`config.mk`:
```
export PLATFORM = ihp-sg13g2
export DESIGN_NAME = forward_scoreboard
export DESIGN_NICKNAME = d
export VERILOG_FILES = /design/src/rtl/rv32i_types.sv /design/src/rtl/fwd_match.sv /design/src/rtl/forward_scoreboard.sv
export SDC_FILE = /design/constraint.sdc
export NUM_CORES = 1
export LEC_CHECK = 0
export ABC_AREA = 1
export BUFFER_PORTS_ARGS = -buffer_cell sg13g2_buf_2
export CAP_MARGIN = 10
export CORE_MARGIN = 30
export CORE_UTILIZATION = 30
export CTS_BUF_LIST = sg13g2_buf_4
export DETAILED_ROUTE_END_ITERATION = 10
export SYNTH_ARGS = -nofsm -noshare
export SYNTH_HDL_FRONTEND = slang
export SYNTH_SLANG_ARGS = --single-unit
```
`constraint.sdc`:
```
create_clock -name clk -period 1.8 [get_ports clk]
set_input_delay 0.18 -clock clk [delete_from_list [all_inputs] [get_ports clk]]
set_output_delay 0.18 -clock clk [all_outputs]
set_load 0.02 [all_outputs]
```
`src/rtl/rv32i_types.sv`:
```
// Shared RV32I types for the pipelined core.
// Holds the opcode enum, the hazard scoreboard entry and the rd-write predicate.
package rv32i_types;

  typedef enum logic [6:0] {
    op_lui   = 7'b0110111,
    op_auipc = 7'b0010111,
    op_jal   = 7'b1101111,
    op_jalr  = 7'b1100111,
    op_br    = 7'b1100011,
    op_load  = 7'b0000011,
    op_store = 7'b0100011,
    op_imm   = 7'b0010011,
    op_reg   = 7'b0110011,
    op_csr   = 7'b1110011
  } rv32i_opcode;

  // One in-flight instruction as seen by the hazard unit.
  typedef struct packed {
    logic       valid;
    logic [4:0] rd;
    logic       is_load;
  } sb_entry_t;

  // Opcode 0 is a bubble; branches, stores and CSR ops never produce an rd value here.
  function automatic logic writes_rd(rv32i_opcode op);
    return (op != rv32i_opcode'(7'd0)) && (op != op_br) && (op != op_store) && (op != op_csr);
  endfunction

endpackage

```
`src/rtl/fwd_match.sv`:
```
// Per-operand priority match over the scoreboard slots.
// Ports:
//   rs_i        source register index
//   used_i      operand is actually read
//   slots_i     scoreboard, slot 1 (youngest) .. NUM_STAGES (oldest)
//   sel_o       forward source once the consumer is in EX (0 = register file)
//   not_ready_o youngest producer cannot be forwarded yet
module fwd_match
  import rv32i_types::*;
#(
  parameter int unsigned NUM_STAGES = 3,
  parameter int unsigned ALU_READY  = 2,
  parameter int unsigned LOAD_READY = 3,
  parameter int unsigned SEL_W      = 2
) (
  input  logic [4:0]                  rs_i,
  input  logic                        used_i,
  input  sb_entry_t [NUM_STAGES:1]    slots_i,
  output logic [SEL_W-1:0]            sel_o,
  output logic                        not_ready_o
);

  logic found;

  always_comb begin
    sel_o       = '0;
    not_ready_o = 1'b0;
    found       = 1'b0;
    for (int unsigned k = 1; k <= NUM_STAGES; k++) begin
      // valid already folds in writes_rd; rs != 0 excludes rd == x0.
      if (!found && used_i && (rs_i != 5'd0) && slots_i[k].valid && (slots_i[k].rd == rs_i)) begin
        found = 1'b1;
        // Producer will be one slot further on when the consumer reaches EX.
        if (k + 1 > NUM_STAGES) begin
          sel_o = '0;  // already written back, write-first register file
        end else if (k + 1 >= (slots_i[k].is_load ? LOAD_READY : ALU_READY)) begin
          sel_o = SEL_W'(k + 1);
        end else begin
          not_ready_o = 1'b1;
        end
      end
    end
  end

endmodule

```
`src/rtl/forward_scoreboard.sv`:
```
// Registered data-hazard scoreboard beside the ID/EX register.
// Tracks in-flight destinations, raises a load-use stall for the ID instruction and
// hands EX a registered per-operand forward select.
// Ports:
//   clk, rst_n     clock, asynchronous active-low reset
//   advance        pipeline registers load this cycle
//   flush          squash ID/EX slot and ID instruction
//   id_opcode/rd   ID instruction opcode (0 = bubble) and destination
//   id_rs/rs_used  packed source indices (operand 0 in LSBs) and read flags
//   stall          load-use stall (combinational)
//   ex_fwd_sel     per-operand forward source for the instruction in EX
//   stall_count    saturating count of inserted load-use bubbles
module forward_scoreboard
  import rv32i_types::*;
#(
  parameter  int unsigned NUM_STAGES = 3,
  parameter  int unsigned NUM_SRC    = 2,
  parameter  int unsigned ALU_READY  = 2,
  parameter  int unsigned LOAD_READY = 3,
  localparam int unsigned SEL_W      = $clog2(NUM_STAGES + 1)
) (
  input  logic                       clk,
  input  logic                       rst_n,
  input  logic                       advance,
  input  logic                       flush,
  input  logic [6:0]                 id_opcode,
  input  logic [4:0]                 id_rd,
  input  logic [NUM_SRC*5-1:0]       id_rs,
  input  logic [NUM_SRC-1:0]         id_rs_used,
  output logic                       stall,
  output logic [NUM_SRC*SEL_W-1:0]   ex_fwd_sel,
  output logic [15:0]                stall_count
);

  sb_entry_t [NUM_STAGES:1]   slots_q, slots_d;
  logic [NUM_SRC*SEL_W-1:0]   sel_q, sel_d, sel_c;
  logic [NUM_SRC-1:0]         not_ready;
  logic [15:0]                cnt_q, cnt_d;
  sb_entry_t                  id_entry;

  for (genvar i = 0; i < NUM_SRC; i++) begin : g_match
    fwd_match #(
      .NUM_STAGES (NUM_STAGES),
      .ALU_READY  (ALU_READY),
      .LOAD_READY (LOAD_READY),
      .SEL_W      (SEL_W)
    ) u_match (
      .rs_i        (id_rs[i*5 +: 5]),
      .used_i      (id_rs_used[i]),
      .slots_i     (slots_q),
      .sel_o       (sel_c[i*SEL_W +: SEL_W]),
      .not_ready_o (not_ready[i])
    );
  end

  always_comb begin
    id_entry.valid   = writes_rd(rv32i_opcode'(id_opcode));
    id_entry.rd      = id_rd;
    id_entry.is_load = (id_opcode == op_load);
  end

  assign stall = (|not_ready) & ~flush;

  always_comb begin
    slots_d = slots_q;
    sel_d   = sel_q;
    cnt_d   = cnt_q;
    if (advance) begin
      for (int k = NUM_STAGES; k >= 2; k--) begin
        slots_d[k] = slots_q[k-1];
      end
    end
    if (flush) begin
      slots_d[1] = '0;
      sel_d      = '0;
    end else if (advance) begin
      if (stall) begin
        slots_d[1] = '0;
        sel_d      = '0;
        if (cnt_q != 16'hFFFF) cnt_d = cnt_q + 16'd1;
      end else begin
        slots_d[1] = id_entry;
        sel_d      = sel_c;
      end
    end
  end

  always_ff @(posedge clk or negedge rst_n) begin
    if (!rst_n) begin
      slots_q <= '0;
      sel_q   <= '0;
      cnt_q   <= '0;
    end else begin
      slots_q <= slots_d;
      sel_q   <= sel_d;
      cnt_q   <= cnt_d;
    end
  end

  assign ex_fwd_sel  = sel_q;
  assign stall_count = cnt_q;

endmodule
```
==> results of run 1 <==
## layout make-up
class | count | area [sq um]
Fill cell | 704 | 6619
Sequential cell | 33 | 1617
Multi-Input combinational cell | 151 | 1510
Timing Repair Buffer | 70 | 596.9
Inverter | 31 | 168.7
Clock buffer | 9 | 130.6
Clock inverter | 7 | 38.10
## per-stage QoR
stage                       util  area (sq um)  setup slack [ps]  cells  power, mW
final                     0.3802          4061             129.7    301      1.494
after global routing      0.3802          4061             11.19    301      1.553
after CTS                 0.3733          3986             152.4    291      1.510
after detailed placement  0.3575          3818             171.9    275      1.130
after global placement    0.3575          3818             164.1    275      1.127
after floorplan                -          3324             202.6    218      1.078
## power breakdown
part / internal (mW) / switching, mW
logic: 0.0457 / 0.0507
clock network: 0.195 / 0.181
registers: 1.01 / 0.0130
total: 1.25 / 0.245
## state kept, by name (all words and copies together), names as in the netlist
register     cells
ex_fwd_sel       4
slots_q         13
stall_count     16
## cell families after synthesis
| group | share of synthesized area |
|---|---|
| xor+xnor | 0.1310 |
| mux | 0.01638 |
| flops | 0.4864 |
| buf+inv | 0.05950 |
| compound gates | 0.06438 |
| simple gates | 0.2424 |
## layout by cell type (no fill, tap or decap), types with 6 or more instances in the layout
| cell type | netlist | routed |
|---|---|---|
| a21oi_1 | 6 | 6 |
| buf_1 | 2 | 21 |
| buf_2 | 0 | 49 |
| buf_4 | 1 | 9 |
| dfrbpq_1 | 33 | 33 |
| inv_1 | 31 | 38 |
| nand2_1 | 40 | 40 |
| nand3_1 | 11 | 11 |
| nand4_1 | 6 | 6 |
| nor2_1 | 16 | 16 |
| nor2b_1 | 6 | 6 |
| o21ai_1 | 14 | 14 |
| xnor2_1 | 21 | 21 |
| xor2_1 | 9 | 9 |
## routing by layer
| layer | global-route usage | vias to the layer above |
|---|---|---|
| Metal5 | 0 | - |
| Metal2 | 0.1011 | 658 |
| Metal3 | 0.05305 | 22 |
| Metal1 | - | 882 |
| Metal4 | 0 | 0 |
## critical path, stage by stage, from the launching register on
cell and delay (ps):
dfrbpq_1 230, nand2_2 100, nor3_2 90, nand4_1 100
buf_2 110, buf_1 80, buf_1 70, buf_1 60
buf_1 70, buf_1 70, buf_1 60, buf_1 70
buf_1 70, buf_1 70, nor2_1 50, nor2b_1 100
nand2_1 70, xnor2_1 90
## final timing paths
path	start	to	cells after the start
hold / removal	id_rd[0]	slots_q[1]	3
setup / recovery	stall_count[0]	stall_count[8]	17
setup reg to reg	stall_count[0]	stall_count[8]	17
hold reg to reg	stall_count[12]	stall_count[12]	1
min in group asynchronous	rst_n	slots_q[6]	1
max in group asynchronous	rst_n	stall_count[11]	2
==> reports/metrics.csv, run 1 <==
metric;value;unit
synthTopCellsByCount;nand2_1 (40), dfrbpq_1 (33), inv_1 (31);
final_max_slew_viol_count;0;
antenna_cells;0;
gp_congestion;0.5059;
seq_area_frac_synth;0.4864;
grt_max_degree;9;
fanout_violations;0;
crit_fanout;4;
grt_pass1_wl;10810;microns
syn2layout_area_growth;22.16;%
p_leak;425.5;nW
cts_num_sinks;33;
hold_viol;0;
clockBufferDepth;2;
track_usage;0.03716;
start_kind;register;
synth_cell_type_count;20;
synth_nets;246;
taps;0;
worstHoldPathType;input port to register;
worstPathRequired;1900;ps
critical_path_class;register to register;
wirelength;7261;microns
io_pins;49;
fin_crit_sh;0.9279;
grt.overflow.total;0;
cts_setup_buffers;0;
die_x;165.3;microns
antenna_found_initial;0;
skew;3.246;ps
postRouteAntennaNets;0;
max_freq;598.7;MHz
cts_resized;0;
portBuffers;48;
worst_pin_slew;229.4;ps
finalSetupTns;0;ps
p_per_area;368.0;nW/um^2
initial_utilization;0.3112;
clk_latency;220;ps
dr.max_layer_used;Metal4;
outcome;finished clean;
grt_pass1_vias;1614;
synth-main-ff-cell;dfrbpq_1;
wl_metal4;72;microns
ys_top_cells_by_area;dfrbpq_1 (49%), xnor2_1 (9.2%), nand2_1 (8.7%);
post-dp-hpwl;5857;microns
cts_buffers;9;
die-height;165.3;microns
cts_tree;built;
end_kind;register;
ir_drop;2.516;mV
rrSetupSlack;130;ps
via_count;1562;
synth.avg_cell_area;15.25;sq um
final.min_clock_period;1670;ps
post_drt_via_cell_ratio;5.189;
synth_seq_cells;33;
drt-wirelength-per-cell;24.12;microns
synth_top_cell_by_area;dfrbpq_1;
drive_gt1_frac;0.2126;
synth_top_area_share;0.4864;
drt_iter0_drc;112;
rsz0062_at_grt;no;
relSlewSlack;0.9085;
cts-root-buf;buf_4;
core_area;10680;sq um
drc_errors;0;
row_count;27;
dr.pass1.iters;4;
htreeDepth;3;
metal3WireLength;2873;microns
drv_cap;0;
dieArea;27310;sq um
timing.hold.ws;133.0;ps
crit_arrival;1770;ps
syn_inst;218;
syn_area;3324;sq um
postCtsHoldBufs;0;
synth_most_common_cell;nand2_1;
wl_metal2;4315;microns
nNetsFinal;324;
yosys_warnings;1;
finalSetupViolCount;0;
clkTransAtPathRegs;40;ps
No activity file was read; power rests on OpenSTA's default activity.
==> inputs of run 2 (changes only) <==
Settings changed: SLEW_MARGIN from default to 10, SYNTH_HIERARCHICAL from default to 1.
==> reports/metrics.csv, run 2 <==
metric;value;unit
wl_metal2;4450;microns
drt-wirelength-per-cell;23.68;microns
clkTransAtPathRegs;40;ps
post_drt_via_cell_ratio;5.232;
nNetsFinal;346;
cts-root-buf;buf_4;
fanout_violations;0;
postCtsHoldBufs;0;
drv_cap;0;
hold_viol;0;
cts_buffers;9;
synth.avg_cell_area;14.60;sq um
pre_cts_slack;86.81;ps
track_usage;0.03750;
final.min_clock_period;1610;ps
gp_congestion;0.5107;
wl_metal4;102;microns
initial_utilization;0.3114;
grt.overflow.total;0;
largest_reg_flops;16;
skew;6.103;ps
finalSetupViolCount;0;
final_common_cell;buf_2;
grt_pass1_vias;1785;
p_leak;464.3;nW
rsz0062_at_grt;no;
ir_drop;3.405;mV
metal3WireLength;3095;microns
r2r.worst_path.cells;13;
syn_area;3591;sq um
drive_gt1_frac;0.2570;
antenna_found_initial;0;
syn2layout_area_growth;19.10;%
worstHoldPathCells;3;
finalWorstSetupSlack;189.8;ps
cts_setup_buffers;0;
core_area;11530;sq um
drt_iter0_drc;88;
fin_crit_sh;0.8945;
grt_pass1_wl;11630;microns
clockBufferDepth;2;
final_max_slew_viol_count;0;
crit_arrival;1720;ps
timing.hold.ws;119.2;ps
cts_num_sinks;33;
cts_tree;built;
taps;0;
die-height;169.4;microns
via_count;1690;
end_kind;register;
yosys_warnings;5;
worstHoldPathType;input port to register;
dieArea;28700;sq um
mostFrequentLayoutCells;buf_2 (50), nand2_1 (47), inv_1 (36), dfrbpq_1 (33), nand3_1 (21);
p_per_area;355.2;nW/um^2
worstPathRequired;1910;ps
critical_path_class;register to register;
synth_nets;274;
relSlewSlack;0.9045;
syn_inst;246;
die_x;169.4;microns
outcome;finished clean;
grt_max_degree;9;
portBuffers;48;
row_count;28;
io_pins;49;
htreeDepth;3;
clk_latency;230;ps
dr.pass1.iters;4;
post-dp-hpwl;6269;microns
worst_pin_slew;239.5;ps
finalSetupTns;0;ps
crit_fanout;7;
wirelength;7648;microns
antenna_cells;0;
start_kind;register;
max_freq;621.1;MHz
drc_errors;0;
postRouteAntennaNets;0;
-- run 2: cell types whose count changed in the layout (fill, tap and decap cells not counted), sizes merged, moves of 2 or more --
cell / change
nand4: -3
and2: +2
mux2: +2
nand3: +10
a22oi: -3
nor2: +5
xor2: -2
nor4: -3
nand2: +20
buf: -4
-- run 2: final timing paths --
| check | slack (ps) | from | end |
|---|---|---|---|
| max | 190 | slots_q[2] | stall_count[13] |
| min | 120 | id_rd[4] | slots_q[5] |
| max reg2reg | 190 | slots_q[2] | stall_count[13] |
| min reg2reg | 300 | stall_count[3] | stall_count[3] |
| max in group asynchronous | 1300 | rst_n | stall_count[10] |
| min in group asynchronous | 190 | rst_n | ex_fwd_sel[3] |
-- run 2: repair_timing --
item / CTS / global route
hold endpoints to repair: 0 / 0
setup endpoints to repair: 0 / 10
gates resized for setup: 0 / 1
-- run 2: report_power, final --
part | switching [mW] | internal, mW
sequential | 0.0134 | 1.01
clock | 0.195 | 0.195
combinational | 0.0535 | 0.0531
-- run 2: stage by stage --
step                instance area (sq um)  cells    util  total power [mW]
floorplan                            3591    246       -             1.089
global placement                     4106    307  0.3560             1.139
detailed placement                   4106    307  0.3560             1.141
CTS                                  4275    323  0.3707             1.530
global route                         4277    323  0.3708             1.572
finish                               4277    323  0.3708             1.519
-- run 2: critical path, cell delays in order, from the launching register on --
cell and delay, ps:
dfrbpq_1 240, xnor2_1 110, nand2_1 70, nor2_2 70
nand3_1 110, nor2_1 120, nor2_1 60, nor2_1 90
nand2_1 130, inv_2 110, nand2_2 140, buf_2 150
nand2_2 40, nand2_1 50
-- run 2: cell type report --
class                   count  area, sq um
repair buffers             66        569.7
multi-input cells         178         1756
clock inverters             7        38.10
flip-flops and latches     33         1617
fillers                   773         7256
inverters                  30        165.1
clock buffers               9        130.6
-- run 2: layer usage --
layer,track usage,vias to the layer above,part of all wire
Metal2,0.09926,711,0.58
Metal1,-,952,-
Metal4,0,0,0.013
Metal3,0.05549,27,0.40
Metal5,0,-,0
